$ cat config.mk
export PLATFORM = ihp-sg13g2
export DESIGN_NAME = sw_led_io
export DESIGN_NICKNAME = d
export VERILOG_FILES = /design/src/rtl/sw_led_io.sv
export SDC_FILE = /design/constraint.sdc
export NUM_CORES = 1
export LEC_CHECK = 0
export BUFFER_PORTS_ARGS = -buffer_cell sg13g2_buf_2
export CAP_MARGIN = 20
export CORE_ASPECT_RATIO = 1.5
export CORE_MARGIN = 22
export CORE_UTILIZATION = 55
export DETAILED_ROUTE_END_ITERATION = 12
export PLACE_DENSITY = 0.85
export REMOVE_ABC_BUFFERS = 1
export SLEW_MARGIN = 30
export SYNTH_ARGS = -nofsm -noshare
export SYNTH_HDL_FRONTEND = slang
export SYNTH_SLANG_ARGS = --single-unit
$ cat constraint.sdc
create_clock -name clk -period 1.6 [get_ports clk]
set_input_delay 0.32 -clock clk [delete_from_list [all_inputs] [get_ports clk]]
set_output_delay 0.32 -clock clk [all_outputs]
set_load 0.005 [all_outputs]
$ cat src/rtl/sw_led_io.sv
// Switch debouncer with rising-edge detect feeding a registered LED driver.
// The LED driver shows the debounced switches, toggle bits, edge count or a blink pattern.
module sw_led_io #(
  parameter int WIDTH           = 8,
  parameter int DEBOUNCE_CYCLES = 50000,
  parameter int BLINK_DIV       = 12500000
) (
  input  logic             clk,
  input  logic             rst_n,
  input  logic [WIDTH-1:0] sw,
  input  logic [1:0]       mode,
  input  logic             clr,
  output logic [WIDTH-1:0] led,
  output logic [WIDTH-1:0] sw_db,
  output logic [WIDTH-1:0] sw_rise
);

  // The extra bit keeps DEBOUNCE_CYCLES-1 representable for any parameter value.
  localparam int CW = $clog2(DEBOUNCE_CYCLES) + 1;
  localparam int PW = (BLINK_DIV > 1) ? $clog2(BLINK_DIV) : 1;
  localparam logic [CW-1:0] DB_LAST = CW'(DEBOUNCE_CYCLES - 1);
  localparam logic [PW-1:0] PS_LAST = PW'(BLINK_DIV - 1);

  logic [WIDTH-1:0] sync_p0;
  logic [WIDTH-1:0] sync_p1;
  logic [CW-1:0]    cnt [WIDTH];
  logic [WIDTH-1:0] tog;
  logic [WIDTH-1:0] ecnt;
  logic [PW-1:0]    ps_cnt;
  logic             phase;

  // Stage p0/p1: two-flop synchronizer, the only consumer of raw sw
  always_ff @(posedge clk or negedge rst_n) begin
    if (!rst_n) begin
      sync_p0 <= '0;
      sync_p1 <= '0;
    end else begin
      sync_p0 <= sw;
      sync_p1 <= sync_p0;
    end
  end

  // Debounce: accept a new level only after it has differed for DEBOUNCE_CYCLES cycles
  always_ff @(posedge clk or negedge rst_n) begin
    if (!rst_n) begin
      for (int i = 0; i < WIDTH; i++) cnt[i] <= '0;
      sw_db   <= '0;
      sw_rise <= '0;
    end else begin
      for (int i = 0; i < WIDTH; i++) begin
        sw_rise[i] <= 1'b0;
        if (sync_p1[i] == sw_db[i]) begin
          cnt[i] <= '0;
        end else if (cnt[i] == DB_LAST) begin
          cnt[i]     <= '0;
          sw_db[i]   <= sync_p1[i];
          sw_rise[i] <= sync_p1[i];
        end else begin
          cnt[i] <= cnt[i] + 1'b1;
        end
      end
    end
  end

  // Edge consumers: clr has priority over a coincident rising edge
  always_ff @(posedge clk or negedge rst_n) begin
    if (!rst_n) begin
      tog  <= '0;
      ecnt <= '0;
    end else if (clr) begin
      tog  <= '0;
      ecnt <= '0;
    end else begin
      tog <= tog ^ sw_rise;
      if (|sw_rise) ecnt <= ecnt + 1'b1;
    end
  end

  always_ff @(posedge clk or negedge rst_n) begin
    if (!rst_n) begin
      ps_cnt <= '0;
      phase  <= 1'b0;
    end else if (ps_cnt == PS_LAST) begin
      ps_cnt <= '0;
      phase  <= ~phase;
    end else begin
      ps_cnt <= ps_cnt + 1'b1;
    end
  end

  // Output stage: LED source select, one cycle behind its source
  always_ff @(posedge clk or negedge rst_n) begin
    if (!rst_n) begin
      led <= '0;
    end else begin
      case (mode)
        2'd0:    led <= sw_db;
        2'd1:    led <= tog;
        2'd2:    led <= sw_db & {WIDTH{phase}};
        default: led <= ecnt;
      endcase
    end
  end

endmodule
$ cat ihp-sg13g2_excerpts/config.mk
# Some lines of ihp-sg13g2/config.mk
# A value set with ?= is a default, which the design's own settings replace.
export DONT_USE_CELLS += \
sg13g2_lgcp_1 \
sg13g2_sighold \
sg13g2_slgcp_1 \
sg13g2_dfrbp_2
export IO_PLACER_V ?= Metal2
export IO_PLACER_H ?= Metal3
export MIN_ROUTING_LAYER    ?= Metal2
export MAX_ROUTING_LAYER    ?= Metal5
$ cat ihp-sg13g2_excerpts/tech.lef
# Some lines of ihp-sg13g2/lef/sg13g2_tech.lef
LAYER Metal1
  TYPE ROUTING ;
  DIRECTION HORIZONTAL ;
  PITCH 0.42 ;
  WIDTH 0.16 ;
END Metal1
LAYER Metal2
  TYPE ROUTING ;
  DIRECTION VERTICAL ;
  PITCH 0.48 ;
  WIDTH 0.20 ;
END Metal2
LAYER Metal3
  TYPE ROUTING ;
  DIRECTION HORIZONTAL ;
  PITCH 0.42 ;
  WIDTH 0.20 ;
END Metal3
LAYER Metal4
  TYPE ROUTING ;
  DIRECTION VERTICAL ;
  PITCH 0.48 ;
  WIDTH 0.20 ;
END Metal4
LAYER Metal5
  TYPE ROUTING ;
  DIRECTION HORIZONTAL ;
  PITCH 0.42 ;
  WIDTH 0.20 ;
END Metal5
# Some lines of ihp-sg13g2/lef/sg13g2_stdcell.lef
SITE CoreSite
  CLASS CORE ;
  SIZE 0.48 BY 3.78 ;
END CoreSite
$ cat ihp-sg13g2_excerpts/setRC.tcl
# Some lines of ihp-sg13g2/setRC.tcl
# kohm/um and pF/um, for estimates until the routed wires are extracted.
set_layer_rc -layer Metal2 -resistance 2.53519E-03 -capacitance 1.69121E-04
set_layer_rc -layer Metal3 -resistance 1.54329E-03 -capacitance 1.82832E-04
set_layer_rc -layer Metal4 -resistance 6.31424E-04 -capacitance 1.66454E-04
set_layer_rc -layer Metal5 -resistance 6.84051E-04 -capacitance 8.57431E-05
set_wire_rc -signal -resistance 2.07259E-03 -capacitance 1.73072E-04
set_wire_rc -clock -resistance 2.48603E-03 -capacitance 1.44812E-04
$ cat ihp-sg13g2_excerpts/cells.lib
/* Parts of the Liberty data used for synthesis and timing (excerpt, values as in the source). It
   holds, for a selection of cell families, the type with the most total area after synthesis (run
   1). It also covers part of the worst setup path after layout (run 1). Delay tables are given for
   some arcs of that path, cut to the rows and columns near its slews and loads. Where several
   tables fit an arc's edges, the slowest sets its delay; tables that set no delay on this path are
   left out. The other tables are samples, cut to their first index points. Other cells, attributes
   and tables are omitted. */
/* ihp-sg13g2/lib/sg13g2_stdcell_typ_1p20V_25C.lib */
library (sg13g2_stdcell_typ_1p20V_25C) {
  delay_model : table_lookup;
  capacitive_load_unit (1,pf);
  leakage_power_unit : "1pW";
  time_unit : "1ns";
  voltage_unit : "1V";
  input_threshold_pct_fall : 50;
  input_threshold_pct_rise : 50;
  nom_temperature : 25;
  nom_voltage : 1.2;
  output_threshold_pct_fall : 50;
  output_threshold_pct_rise : 50;
  slew_lower_threshold_pct_fall : 20;
  slew_lower_threshold_pct_rise : 20;
  slew_upper_threshold_pct_fall : 80;
  slew_upper_threshold_pct_rise : 80;
  operating_conditions (sg13g2_stdcell_typ_1p20V_25C) {
    process : 1;
    temperature : 25;
    voltage : 1.2;
  }
  power_lut_template (POWER_7x7ds1) {
    variable_1 : input_transition_time;
    variable_2 : total_output_net_capacitance;
  }
  lu_table_template (TIMING_DELAY_7x7ds1) {
    variable_1 : input_net_transition;
    variable_2 : total_output_net_capacitance;
  }
  power_lut_template (passive_POWER_7x1ds1) {
    variable_1 : input_transition_time;
  }
  cell (sg13g2_buf_1) {
    area : 7.2576;
    pin (X) {
      direction : "output";
      function : "A";
      max_capacitance : 0.3;
      timing () {
        related_pin : "A";
        timing_sense : positive_unate;
        timing_type : combinational;
        cell_rise (TIMING_DELAY_7x7ds1) {
          index_1 ("0.174, 0.3294, 0.6408");
          index_2 ("0.0234, 0.039");
          values ( \
            "0.170779, 0.214343", \
            "0.202704, 0.246186", \
            "0.249008, 0.292117" \
          );
        }
      }
    }
    pin (A) {
      direction : "input";
      capacitance : 0.00226339;
    }
  }
  cell (sg13g2_dfrbpq_1) {
    area : 48.9888;
    cell_leakage_power : 510.516;
    pin (Q) {
      direction : "output";
      function : "IQ";
      max_capacitance : 0.3;
      timing () {
        related_pin : "CLK";
        timing_sense : non_unate;
        timing_type : rising_edge;
        cell_rise (TIMING_DELAY_7x7ds1) {
          index_1 ("0.0186, 0.0966");
          index_2 ("0.0234, 0.039, 0.0648");
          values ( \
            "0.221556, 0.264872, 0.336742", \
            "0.259702, 0.303134, 0.374646" \
          );
        }
      }
    }
    pin (CLK) {
      direction : "input";
      capacitance : 0.00276968;
      internal_power () {
        rise_power (passive_POWER_7x1ds1) {
          index_1 ("0.0186, 0.0966, 0.174");
          values ( \
            "0.0110468, 0.0106605, 0.0106869" \
          );
        }
      }
    }
    pin (D) {
      direction : "input";
      capacitance : 0.00141962;
    }
    pin (RESET_B) {
      direction : "input";
      capacitance : 0.00508666;
    }
    ff (IQ,IQN) {
      clear : "RESET_B'";
      clocked_on : "CLK";
      next_state : "D";
    }
  }
  cell (sg13g2_nand4_1) {
    area : 10.8864;
    pin (Y) {
      direction : "output";
      function : "!(A*B*C*D)";
      max_capacitance : 0.3;
      timing () {
        related_pin : "A";
        timing_sense : negative_unate;
        timing_type : combinational;
        cell_fall (TIMING_DELAY_7x7ds1) {
          index_1 ("0.0966, 0.174");
          index_2 ("0.001, 0.0234");
          values ( \
            "0.0832838, 0.269501", \
            "0.101703, 0.302745" \
          );
        }
      }
    }
    pin (A) {
      direction : "input";
      capacitance : 0.00287103;
    }
    pin (B) {
      direction : "input";
      capacitance : 0.00301034;
    }
    pin (C) {
      direction : "input";
      capacitance : 0.00302907;
    }
    pin (D) {
      direction : "input";
      capacitance : 0.00299934;
    }
  }
  cell (sg13g2_nor2_1) {
    area : 7.2576;
    cell_leakage_power : 82.9235;
    pin (Y) {
      direction : "output";
      function : "!(A+B)";
      max_capacitance : 0.3;
    }
    pin (A) {
      direction : "input";
      capacitance : 0.00304068;
    }
    pin (B) {
      direction : "input";
      capacitance : 0.00291906;
    }
  }
  cell (sg13g2_nor2b_1) {
    area : 9.072;
    pin (Y) {
      direction : "output";
      function : "!(A+!B_N)";
      max_capacitance : 0.3;
      timing () {
        related_pin : "A";
        timing_sense : negative_unate;
        timing_type : combinational;
        cell_rise (TIMING_DELAY_7x7ds1) {
          index_1 ("0.0966, 0.174");
          index_2 ("0.001, 0.0234");
          values ( \
            "0.0582541, 0.20336", \
            "0.0706163, 0.236802" \
          );
        }
      }
    }
    pin (A) {
      direction : "input";
      capacitance : 0.00292348;
    }
    pin (B_N) {
      direction : "input";
      capacitance : 0.00226593;
    }
  }
  cell (sg13g2_nor3_2) {
    area : 16.3296;
    pin (Y) {
      direction : "output";
      function : "!(A+B+C)";
      max_capacitance : 0.6;
      timing () {
        related_pin : "A";
        timing_sense : negative_unate;
        timing_type : combinational;
        cell_rise (TIMING_DELAY_7x7ds1) {
          index_1 ("0.174, 0.3294");
          index_2 ("0.001, 0.0468, 0.078");
          values ( \
            "0.109775, 0.323608, 0.461461", \
            "0.128533, 0.362803, 0.502901" \
          );
        }
      }
    }
    pin (A) {
      direction : "input";
      capacitance : 0.00575969;
    }
    pin (B) {
      direction : "input";
      capacitance : 0.0057518;
    }
    pin (C) {
      direction : "input";
      capacitance : 0.00557185;
    }
  }
  cell (sg13g2_xnor2_1) {
    area : 14.5152;
    cell_leakage_power : 194.767;
    pin (Y) {
      direction : "output";
      function : "!(A^B)";
      max_capacitance : 0.3;
      internal_power () {
        related_pin : "B";
        rise_power (POWER_7x7ds1) {
          index_1 ("0.0186, 0.0966, 0.174");
          index_2 ("0.001, 0.0234");
          values ( \
            "0.00795466, 0.0079216", \
            "0.00761747, 0.00777512", \
            "0.00762305, 0.00778906" \
          );
        }
      }
    }
    pin (A) {
      direction : "input";
      capacitance : 0.00562179;
    }
    pin (B) {
      direction : "input";
      capacitance : 0.00508831;
    }
  }
  cell (sg13g2_xor2_1) {
    area : 14.5152;
    pin (X) {
      direction : "output";
      function : "(A^B)";
      max_capacitance : 0.3;
      timing () {
        related_pin : "B";
        timing_sense : positive_unate;
        timing_type : combinational;
        when : "!A";
        cell_rise (TIMING_DELAY_7x7ds1) {
          index_1 ("0.0186, 0.0966");
          index_2 ("0.001, 0.0234");
          values ( \
            "0.0748588, 0.203347", \
            "0.106176, 0.236836" \
          );
        }
      }
    }
    pin (A) {
      direction : "input";
      capacitance : 0.00574527;
    }
    pin (B) {
      direction : "input";
      capacitance : 0.00513561;
    }
  }
}
# Word level (Yosys, flattened, before mapping)
# Index checks and enable logic that the tools add are counted.
[totals]
register_bits = 217
latch_bits = 0
ram_bits = 0
mem_bits_ro = 0
in_bits = 13
out_inout_bits = 24
word_cells = 112
n_memories = 0
[classes]
n_addsub = 10
n_mul = 0
n_div = 0
magnitude_cmp = 0
n_eq_ne = 19
shift = 0
n_mux = 37
bitwise_logic = 11
reduce_logical = 11
[op_table]
columns = ["op", "count"]
rows = [
  ["2-to-1 mux 17 bit", 16],
  ["adder 17 x 1 -> 17 bit, second input constant", 8],
  ["== test 17 x 16 -> 1 bit, second input constant", 8],
  ["adder 24 x 1 -> 24 bit, second input constant", 1],
  ["== test 24 bit, second input constant", 1],
  ["2-to-1 mux 24 bit", 1],
  ["2-to-1 mux 8 bit", 3],
  ["one-hot mux 8 bit (3 select lines)", 1],
  ["2-to-1 mux 1 bit", 16],
  ["AND reduction 2 bit", 8],
  ["NOT 1 bit", 9],
  ["adder 8 x 1 -> 8 bit, second input constant", 1],
  ["AND 8 bit", 1],
  ["== test 1 bit", 8],
  ["OR reduction 8 bit", 1],
  ["XOR 8 bit", 1],
  ["== test 2 x 1 -> 1 bit, second input constant", 1],
  ["== test 2 bit, second input constant", 1],
  ["logical NOT 2 bit", 1],
  ["nonzero test 2 bit", 1],
]

# Logic depth before layout (Yosys ltp)
# Gate-level depths: netlist (run 1).
[logic_depth]
word_depth = 3
depth_mapped = 8
ltp_nobuf = 5

# Worst setup path before layout (run 1)
# OpenSTA, ideal clock, no wires.
[synth_path]
path_kind = "register to register"
startpoint = "register ps_cnt[0]"
endpoint = "register ps_cnt[18]"
setup_ns = 0.120
arrival_ns = 1.020
required_ns = 1.480
path_slack_ns = 0.460
path_stages_with_launch = 7
n_path_buf = 1
synth_period_minus_slack_ns = 1.140
cell_sequence = "dfrbpq_1 > nand4_1 > nor3_2 > buf_8 > nand4_1 > xor2_1 > nor2_2"
[synth_between]
elab_chain_len = 2
elab_cells_between_ends = 3
cone_classes = "1 x add/sub; 1 x eq/ne; 1 x mux"
[synth_lines]
columns = ["item", "line_no", "rtl"]
rows = [
  ["from (decl)", "29", "logic [PW-1:0] ps_cnt;"],
  ["from (signal assigned)", "87", "ps_cnt <= ps_cnt + 1'b1;"],
  ["adder 24 x 1 -> 24 bit or == test 24 bit (tied branches)", "87, 83", ""],
  ["2-to-1 mux 24 bit (*)", "83", "end else if (ps_cnt == PS_LAST) begin"],
]
# Mark *: on every way between the ends. The rest lies on a longest branch, timed or not.
# A chain may end at the register's enable or synchronous reset.

# Worst setup path in the final report (run 1)
[layout_path]
startpoint = "register ps_cnt[0]"
endpoint = "register ps_cnt[22]"
# Same word-level chain as after synthesis.

# Use of the excerpt's cells after synthesis (run 1)
[synth_cell_usage]
columns = ["lib_cell", "count", "total_area_um2"]
rows = [
  ["dfrbpq_1", 217, 10630.6],
  ["xnor2_1", 91, 1320.9],
  ["nor2_1", 171, 1241.0],
  ["xor2_1", 77, 1117.7],
  ["nand4_1", 42, 457.2],
  ["buf_1", 29, 210.5],
  ["nor3_2", 4, 65.3],
  ["nor2b_1", 2, 18.1],
  ["other types (20)", 340, 3162.5],
  ["total", 973, 18223.8],
]

# Slew, load and delay along the final worst setup path (run 1)
# With extracted wires. A load is pins plus wire; the timer also models wire resistance, so a delay can differ from the table's value at that load.
[layout_launch]
path_kind = "register to register"
launch_clock_arrival_ns = 0.2912
[layout_arcs]
columns = ["lib_cell", "pins", "edge_in_out", "wire_delay_in_ns", "in_slew_ns", "load_cap_pF", "cell_delay_ns", "t_out_ns"]
rows = [
  ["dfrbpq_1", "CLK->Q", "rise->rise", 0.0000, 0.0252, 0.0238, 0.2259, 0.5171],
  ["nand4_1", "A->Y", "rise->fall", 0.0003, 0.1028, 0.0226, 0.2657, 0.7831],
  ["nor3_2", "A->Y", "fall->rise", 0.0002, 0.2747, 0.0211, 0.2214, 1.0047],
  ["buf_1", "A->X", "rise->rise", 0.0001, 0.1758, 0.0321, 0.1953, 1.2001],
  ["nand3_1", "B->Y", "rise->fall", 0.0005, 0.1372, 0.0103, 0.1509, 1.3516],
  ["nor2b_1", "A->Y", "fall->rise", 0.0000, 0.1251, 0.0057, 0.0950, 1.4467],
  ["xor2_1", "B->X", "rise->rise", 0.0000, 0.0808, 0.0022, 0.1066, 1.5533],
]
[layout_capture]
arrival_ns = 1.5533
required_ns = 1.7654
path_slack_ns = 0.2121

==> results of run 1 <==
## worst register-to-register path: stages, from the launching register on
cell,delay [ps]
dfrbpq_1,230
nand4_1,270
nor3_2,220
buf_1,200
nand3_1,150
nor2b_1,100
xor2_1,110
## logic make-up (layout without fill, tap and decap cells)
kind of cell / after synthesis / count (layout)
AND/OR/NAND/NOR: 462 / 462
flip-flops: 217 / 217
XOR/XNOR: 168 / 168
buffers and inverters: 80 / 167
AO/OA/AOI/OAI: 46 / 46
## flip-flops by register name, summed over array words and instances, names as in the netlist
signal	cells
sync_p1	8
sw_rise	8
cnt	136
sw_db	8
tog	8
ecnt	8
sync_p0	8
led	8
phase	1
ps_cnt	24
## cell usage after synthesis
| cell | count | area share (%) |
|---|---|---|
| dfrbpq_1 | 217 | 58 |
| nor2_1 | 171 | 6.8 |
| xnor2_1 | 91 | 7.2 |
| xor2_1 | 77 | 6.1 |
| nand2_1 | 62 | 2.5 |
| nand3_1 | 53 | 2.6 |
| nand4_1 | 42 | 2.5 |
| inv_1 | 38 | 1.1 |
| o21ai_1 | 31 | 1.5 |
| buf_1 | 29 | 1.2 |
| nor4_1 | 26 | 1.6 |
| nor3_1 | 23 | 1.1 |
| nand2b_1 | 17 | 0.85 |
| or2_1 | 17 | 0.85 |
| a21oi_1 | 13 | 0.65 |
| and2_1 | 11 | 0.55 |
| and4_1 | 11 | 0.88 |
| buf_8 | 8 | 1.0 |
| or4_1 | 6 | 0.48 |
| and3_1 | 5 | 0.35 |
| buf_2 | 5 | 0.25 |
| nor2_2 | 5 | 0.30 |
| or3_1 | 5 | 0.35 |
| nor3_2 | 4 | 0.36 |
| a21oi_2 | 2 | 0.16 |
| nor2b_1 | 2 | 0.10 |
| nand3b_1 | 1 | 0.070 |
| nor4_2 | 1 | 0.12 |
## routing by layer
metal   share of wire [%]  GRT usage (%)  vias to the layer above
Metal5                  0              0                        -
Metal4                2.8              0                        0
Metal3                 37          8.664                      109
Metal2                 60          19.07                     2984
Metal1                  -              -                     3587
## path summary, 6_finish.rpt
kind / slack, ps / end / depth (start not counted)
min reg2reg: 190 / sync_p1[2] / 0
max reg2reg: 210 / ps_cnt[22] / 6
min: 110 / sync_p0[2] / 1
max in group asynchronous: 780 / cnt[16] / 3
max: 210 / ps_cnt[22] / 6
min in group asynchronous: 300 / cnt[100] / 1
## metrics by stage
| stage | worst slack (ps) | util [%] | instance area (um^2) | std cells |
|---|---|---|---|---|
| finish | 212.1 | 61.54 | 20010 | 1060 |
| detailed placement | 172.0 | 57.11 | 18570 | 1025 |
| CTS | 209.1 | 61.54 | 20010 | 1060 |
| global route | 35.41 | 61.54 | 20010 | 1060 |
| global placement | 260.5 | 57.11 | 18570 | 1025 |
| floorplan | 389.5 | - | 17780 | 931 |
## final cells by class
type,instances,area [um^2],share of cell area (%)
Timing Repair Buffer,94,792.9,3.962
Clock buffer,34,1433,7.163
Inverter,38,206.8,1.034
Clock inverter,1,5.443,0.02720
Sequential cell,217,10630,53.12
Multi-Input combinational cell,676,6942,34.69
## power groups by stage
stage                     clock network [mW]  registers [mW]  logic [mW]
final                                   4.32            7.46       0.234
after global routing                    4.55            7.46       0.263
after CTS                               4.37            7.46       0.238
after detailed placement                   0            7.52       0.236
after global placement                     0            7.51       0.230
after floorplan                            0            7.51      0.0823
==> impl_metrics.json, run 1 <==
{
  "slowest_stage": "nand4_1",
  "nFillCells": 1538,
  "drc": 0,
  "yosys.area_share.xor_xnor_pct": 13.38,
  "drv_fanout": 0,
  "ys_ff_latch": 217,
  "antennaDiodeCount": 0,
  "antenna_found_initial": 0,
  "final_common_cell": "dfrbpq_1",
  "h-tree-depth": 2,
  "synth.mux.area_fraction_pct": 0,
  "synth_comb_area_leader": "simple AND/OR/NAND/NOR gates",
  "cts_tree": "done",
  "ctsHoldBuffers": 0,
  "max_clock_freq_ghz": 0.7205,
  "avgSynthCellArea_um2": 18.73,
  "synth_area_um2": 18220,
  "slew_viol_final": 0,
  "p_switching_mw": 1.674,
  "clkSlewWorstSetupHoldPaths_ps": 30,
  "leakagePower_nw": 908.7,
  "postCtsSetupBuffers": 0,
  "yosys.area_share.simple_pct": 22.36,
  "initial_utilization_pct": 56.04,
  "p_sw_share_pct": 13.93,
  "cts_buffers": 33,
  "tap_cells": 0,
  "clk_path_buf_depth": 3,
  "worst_hold_slack_ps": 112.6,
  "drt-metal2-wl_um": 15500,
  "grt_pass1_vias": 6649,
  "relSlewSlack_pct": 85.74,
  "timing.setup.tns_ps": 0,
  "netlist_instances": 973,
  "grt_usage_pct": 6.666,
  "internal_power_mw": 10.34,
  "drive_gt1_share_pct": 8.585,
  "crit_chain": "nand4_1 -> nor3_2 -> buf_1 -> nand3_1 -> nor2b_1 -> xor2_1",
  "antenna_left": 0,
  "r2r_start": "ps_cnt[0]",
  "dieWidth_um": 192.6,
  "hpwl_um": 19060,
  "cpPeakStageDelay_ps": 270,
  "ioPinCount": 37,
  "die_h_um": 266.9,
  "mostFrequentLayoutCells": "217 x dfrbpq_1, 171 x nor2_1, 91 x xnor2_1",
  "comb_power_share_pct": 1.9,
  "crit_buf_inv": 1,
  "finalClockSkew_ps": 6.938,
  "vias_per_cell": 6.302,
  "timing.max_cap.violations": 0,
  "seqPwrFrac_pct": 62.1,
  "timing.final.crit_share_pct": 86.74,
  "synth_compound_area_share_pct": 2.350,
  "coreArea_um2": 32520,
  "drt_wl_total_um": 25700,
  "fin_nets": 1073,
  "grt_pass1_wl_um": 42140,
  "grt_remaining_overflow": 0,
  "cts.sinks": 217,
  "first_pass_iters": 4,
  "ys_warn_count": 1,
  "critPathMaxFanout": 8,
  "min-delay-start": "sw[2]",
  "hold_violations": 0,
  "cp-startpoint": "ps_cnt[0]",
  "synthToLayoutAreaGrowth_pct": 9.807,
  "dieArea_um2": 51420,
  "dr_wl_metal3_um": 9482,
  "ys_types": 28,
  "required_ps": 1770,
  "max-vdd-ir-drop_uv": 7918,
  "routedWlPerCell_um": 24.25,
  "power_density_nw_per_um2": 600.4,
  "wl_metal4_um": 716,
  "power_mw": 12.02,
  "cts-root-buf": "buf_8",
  "post-route-min-period_ps": 1388,
  "worstPathArrival_ps": 1550,
  "setup_violations": 0,
  "rsz0062_at_grt": "no",
  "startpoint_type": "flip-flop",
  "rows": 58,
  "place.gp.congestion": 0.4789,
  "hold_class": "input pin to flip-flop",
  "cp_top_family": "simple AND/OR/NAND/NOR gates",
  "grt_start_max_net_pins": 9,
  "ctsResizeCount": 0,
  "tightest_slew_ps": 357.6,
  "clk_latency_ps": 290,
  "endpoint_kind": "flip-flop",
  "ys_seq_area_share_pct": 58.33,
  "port_buffers": 36,
  "worst-setup-path-type": "flip-flop to flip-flop",
  "first_iter_violations": 290,
  "vias": 6680,
  "p_clk_share_pct": 36.0,
  "status": "finished clean"
}
Note: power is estimated with default switching activity, not from simulation.
==> run 2: changes to the inputs <==
==> constraint.sdc (replaced) <==
create_clock -name clk -period 1.44 [get_ports clk]
set_input_delay 0.144 -clock clk [delete_from_list [all_inputs] [get_ports clk]]
set_output_delay 0.144 -clock clk [all_outputs]
set_load 0.005 [all_outputs]
==> impl_metrics.json, run 2 (synthesis results as in run 1) <==
{
  "status": "finished clean",
  "initial_utilization_pct": 56.04,
  "largest_reg_flops": 136,
  "cts_tree": "done",
  "coreArea_um2": 32520,
  "dieWidth_um": 192.6,
  "h-tree-depth": 2,
  "regMostFlops": "cnt",
  "fin_nets": 1089,
  "ctsResizeCount": 0,
  "antennaDiodeCount": 0,
  "routedWlPerCell_um": 24.42,
  "tightest_slew_ps": 347.6,
  "first_iter_violations": 378,
  "power_density_nw_per_um2": 661.6,
  "hpwl_um": 19510,
  "first_pass_iters": 5,
  "setup_violations": 0,
  "ioPinCount": 37,
  "cts-root-buf": "buf_8",
  "drt-metal2-wl_um": 16230,
  "clk_latency_ps": 300,
  "worst_hold_slack_ps": 71.38,
  "worstPathArrival_ps": 1480,
  "leakagePower_nw": 899.4,
  "grt_pass1_wl_um": 42760,
  "rows": 58,
  "vias_per_cell": 6.293,
  "post-route-min-period_ps": 1308,
  "cts_buffers": 33,
  "grt_start_max_net_pins": 9,
  "endpoint_kind": "flip-flop",
  "drc": 0,
  "grt_pass1_vias": 6667,
  "drv_fanout": 0,
  "tap_cells": 0,
  "reg_top3": "cnt x136, ps_cnt x24",
  "rsz0062_at_grt": "no",
  "dieArea_um2": 51420,
  "finalClockSkew_ps": 7.423,
  "worst-setup-path-type": "flip-flop to flip-flop",
  "port_buffers": 36,
  "synthToLayoutAreaGrowth_pct": 10.86,
  "dr_wl_metal3_um": 9317,
  "die_h_um": 266.9,
  "drt_wl_total_um": 26270,
  "max-vdd-ir-drop_uv": 8665,
  "antenna_found_initial": 0,
  "clk_path_buf_depth": 3,
  "vias": 6771,
  "timing.max_cap.violations": 0,
  "timing.setup.tns_ps": 0,
  "antenna_left": 0,
  "place.gp.congestion": 0.4818,
  "hold_violations": 0,
  "mostFrequentLayoutCells": "217 x dfrbpq_1, 171 x nor2_1, 91 x xnor2_1",
  "clkSlewWorstSetupHoldPaths_ps": 30,
  "final_common_cell": "dfrbpq_1",
  "startpoint_type": "flip-flop",
  "drive_gt1_share_pct": 8.643,
  "slew_viol_final": 0,
  "relSlewSlack_pct": 86.14,
  "grt_usage_pct": 6.852,
  "max_clock_freq_ghz": 0.7646,
  "grt_remaining_overflow": 0,
  "timing.final.crit_share_pct": 90.82,
  "routed.top_layer": "Metal5",
  "critPathMaxFanout": 5,
  "wl_metal4_um": 720,
  "cts.sinks": 217,
  "required_ps": 1610,
  "hold_class": "input pin to asynchronous set/reset pin"
}
==> run 2: changes by cell type in the layout (fill, tap and decap cells not counted) <==
cell	delta
buf_1	+5
buf_8	-1
buf_2	+2
buf_4	+1
dlygate4sd3_1	+9
==> run 2: layout make-up <==
type | instances | area, um^2
timing repair buffer | 110 | 985.2
multi-input combinational | 676 | 6942
inverter | 38 | 206.8
fill | 1528 | 12310
clock inverter | 1 | 5.443
sequential | 217 | 10630
clock buffer | 34 | 1433
==> run 2: path summary, 6_finish.rpt <==
path | cells after the start | slack, ps | startpoint | to
worst max register to register | 5 | 130 | cnt[68] | cnt[83]
worst max-delay path | 5 | 130 | cnt[68] | cnt[83]
worst min-delay path | 1 | 70 | rst_n | cnt[35]
max in group asynchronous | 5 | 730 | rst_n | tog[5]
min in group clk | 4 | 160 | mode[0] | led[7]
worst min register to register | 0 | 190 | sync_p0[3] | sync_p1[3]
==> run 2: report_power, final <==
part           total, mW  internal, mW  switching [mW]
Combinational      0.271        0.0995           0.172
Sequential          8.29          8.23          0.0523
Clock               4.81          3.16            1.64
==> run 2: metal layers <==
layer,vias up,GRT usage (%)
Metal5,-,0
Metal4,4,0.09360
Metal1,3616,-
Metal3,133,8.596
Metal2,3018,19.89
==> run 2: what timing repair did <==
item                                    in CTS  in global routing
hold buffers                                 8                  1
setup buffers                                0                  1
endpoints found under the setup margin       0                  4
hold endpoints to repair                     8                  3
==> run 2: metrics by stage <==
step | power (mW) | util (%) | area [um^2] | std cells | worst slack, ps
2_1_floorplan | 8.435 | - | 17780 | 931 | 229.5
3_3_place_gp | 8.600 | 57.21 | 18600 | 1030 | 165.6
3_5_place_dp | 8.612 | 57.23 | 18610 | 1031 | 63.75
4_1_cts | 13.40 | 62.06 | 20180 | 1074 | 27.34
5_1_grt | 13.65 | 62.13 | 20200 | 1076 | 40.66
6_report | 13.37 | 62.13 | 20200 | 1076 | 132.2
==> run 2: worst max-delay path, cell delays in order (launching register included) <==
cell and delay [ps]:
dfrbpq_1 220, nand4_1 300, nor4_1 360, nand2_1 120, xor2_1 110, nor2_1 60
==> run 3: changes to the inputs <==
--- a/config.mk
+++ b/config.mk
@@ -11,7 +11,7 @@
 export CORE_MARGIN = 22
 export CORE_UTILIZATION = 55
 export DETAILED_ROUTE_END_ITERATION = 12
-export PLACE_DENSITY = 0.85
+export PLACE_DENSITY = 0.88
 export REMOVE_ABC_BUFFERS = 1
 export SLEW_MARGIN = 30
 export SYNTH_ARGS = -nofsm -noshare
==> constraint.sdc (replaced) <==
create_clock -name clk -period 1.2 [get_ports clk]
set_input_delay 0.12 -clock clk [delete_from_list [all_inputs] [get_ports clk]]
set_output_delay 0.12 -clock clk [all_outputs]
set_load 0.005 [all_outputs]
==> impl_metrics.json, run 3 (synthesis results as in run 1) <==
{
  "status": "finished with violations",
  "violations": "setup timing",
  "hpwl_um": 20510,
  "dieArea_um2": 51420,
  "fin_nets": 1157,
  "pre_cts_slack_ps": -9.766,
  "max-vdd-ir-drop_uv": 9275,
  "initial_utilization_pct": 56.04,
  "first_pass_iters": 4,
  "die_h_um": 266.9,
  "max_clock_freq_ghz": 0.8275,
  "finalClockSkew_ps": 9.664,
  "startpoint_type": "flip-flop",
  "nFillCells": 1430,
  "tap_cells": 0,
  "drive_gt1_share_pct": 11.98,
  "r2r-end": "cnt[101]",
  "rows": 58,
  "post-route-min-period_ps": 1209,
  "drt_wl_total_um": 29200,
  "hold_class": "input pin to asynchronous set/reset pin",
  "dieWidth_um": 192.6,
  "regArea_um2": 10660,
  "cts_tree": "done",
  "timing.max_cap.violations": 0,
  "setup_violations": 1,
  "endpoint_kind": "flip-flop",
  "routedWlPerCell_um": 25.52,
  "h-tree-depth": 2,
  "cts_buffers": 33,
  "cts.sinks": 217,
  "rsz0062_at_grt": "yes",
  "fin_ws_ps": -8.512,
  "grt_pass1_wl_um": 45820,
  "antenna_left": 0,
  "vias_per_cell": 6.371,
  "critPathMaxFanout": 5,
  "synthToLayoutAreaGrowth_pct": 14.82,
  "clk_path_buf_depth": 3,
  "first_iter_violations": 544,
  "grt_remaining_overflow": 0,
  "required_ps": 1380,
  "r2r_start": "cnt[92]",
  "port_buffers": 36,
  "power_density_nw_per_um2": 769.8,
  "tightest_slew_ps": 269.0,
  "r2r_cells": 6,
  "worst-setup-path-type": "flip-flop to flip-flop",
  "reg2reg_setup_slack_ps": -9,
  "place.gp.congestion": 0.4783,
  "antenna_found_initial": 0,
  "multi_input_area_um2": 7073,
  "antennaDiodeCount": 0,
  "slew_viol_final": 0,
  "power_mw": 16.11,
  "drv_fanout": 0,
  "drc": 0,
  "hold_violations": 0,
  "grt_start_max_net_pins": 9,
  "regMostFlops": "cnt",
  "reg_top3": "cnt x136, ps_cnt x24",
  "clk_latency_ps": 300,
  "mostFrequentLayoutCells": "199 x dfrbpq_1, 171 x nor2_1, 111 x buf_1",
  "ioPinCount": 37,
  "vias": 7288,
  "timing.final.crit_share_pct": 100.7,
  "relSlewSlack_pct": 89.27,
  "grt_usage_pct": 7.379,
  "coreArea_um2": 32520,
  "leakagePower_nw": 875.1,
  "cts-root-buf": "buf_8",
  "final_common_cell": "dfrbpq_1",
  "largest_reg_flops": 136,
  "worstPathArrival_ps": 1390,
  "grt_pass1_vias": 6950,
  "clkSlewWorstSetupHoldPaths_ps": 30
}
## run 3: area by class of cell
cell class              count  area share [%]
clock buffers              34           6.851
repair buffers            178           7.371
multi-input cells         676           33.80
flip-flops and latches    217           50.96
clock inverters             1         0.02601
inverters                  38          0.9886
## run 3: how the worst max path moves through the flow
| stage | startpoint | endpoint | slack, ps | cells past startpoint |
|---|---|---|---|---|
| 6_report | cnt[92] | cnt[101] | -9 | 6 |
| 5_1_grt | cnt[92] | cnt[101] | -90 | 6 |
| 3_5_place_dp | ps_cnt[0] | ps_cnt[19] | -10 | 6 |
| 2_1_floorplan | ps_cnt[0] | ps_cnt[22] | -10 | 5 |
| 4_1_cts | cnt[52] | cnt[64] | 1 | 6 |
| 3_3_place_gp | cnt[103] | cnt[115] | 40 | 5 |
## run 3: repair_timing
action                                  4_1_cts  5_1_grt
endpoints found under the hold margin        12        0
gates resized for setup                       1       39
hold buffers                                  9        0
endpoints found under the setup margin        6       70
setup buffers                                 2       25
gates cloned                                  0        0
pin swaps                                     5       27
## run 3: metal layers
metal / up-vias / wire, um / global-route usage, %
Metal1: 3747 / - / -
Metal2: 3286 / 17930 / 22.08
Metal3: 253 / 9884 / 8.766
Metal4: 2 / 1386 / 0.05956
Metal5: - / 0 / 0
## run 3: where the power goes
group	total (mW)	internal (mW)	switching, mW
sequential	9.94	9.89	0.0546
combinational	0.362	0.134	0.228
clock	5.80	3.80	2.00
total	16.1	13.8	2.29
## run 3: worst max-delay path, cell delays in order, from the launching register on
cell      delay (ps)
dfrbpq_1         210
nand4_1          200
nor3_2           210
nand3_1          150
buf_1             90
or3_1            150
a21oi_2           60
## run 3: metrics by stage
stage               util, %  cells  area (um^2)  setup TNS [ps]  hold WS (ps)
global placement      58.24   1073        18940               0         184.1
global route          64.35   1144        20920          -559.6         132.9
finish                64.35   1144        20920          -8.512         144.7
floorplan                 -    931        17780          -21.38         152.2
detailed placement    58.24   1073        18940          -18.38         184.2
CTS                   63.17   1119        20540               0         125.2
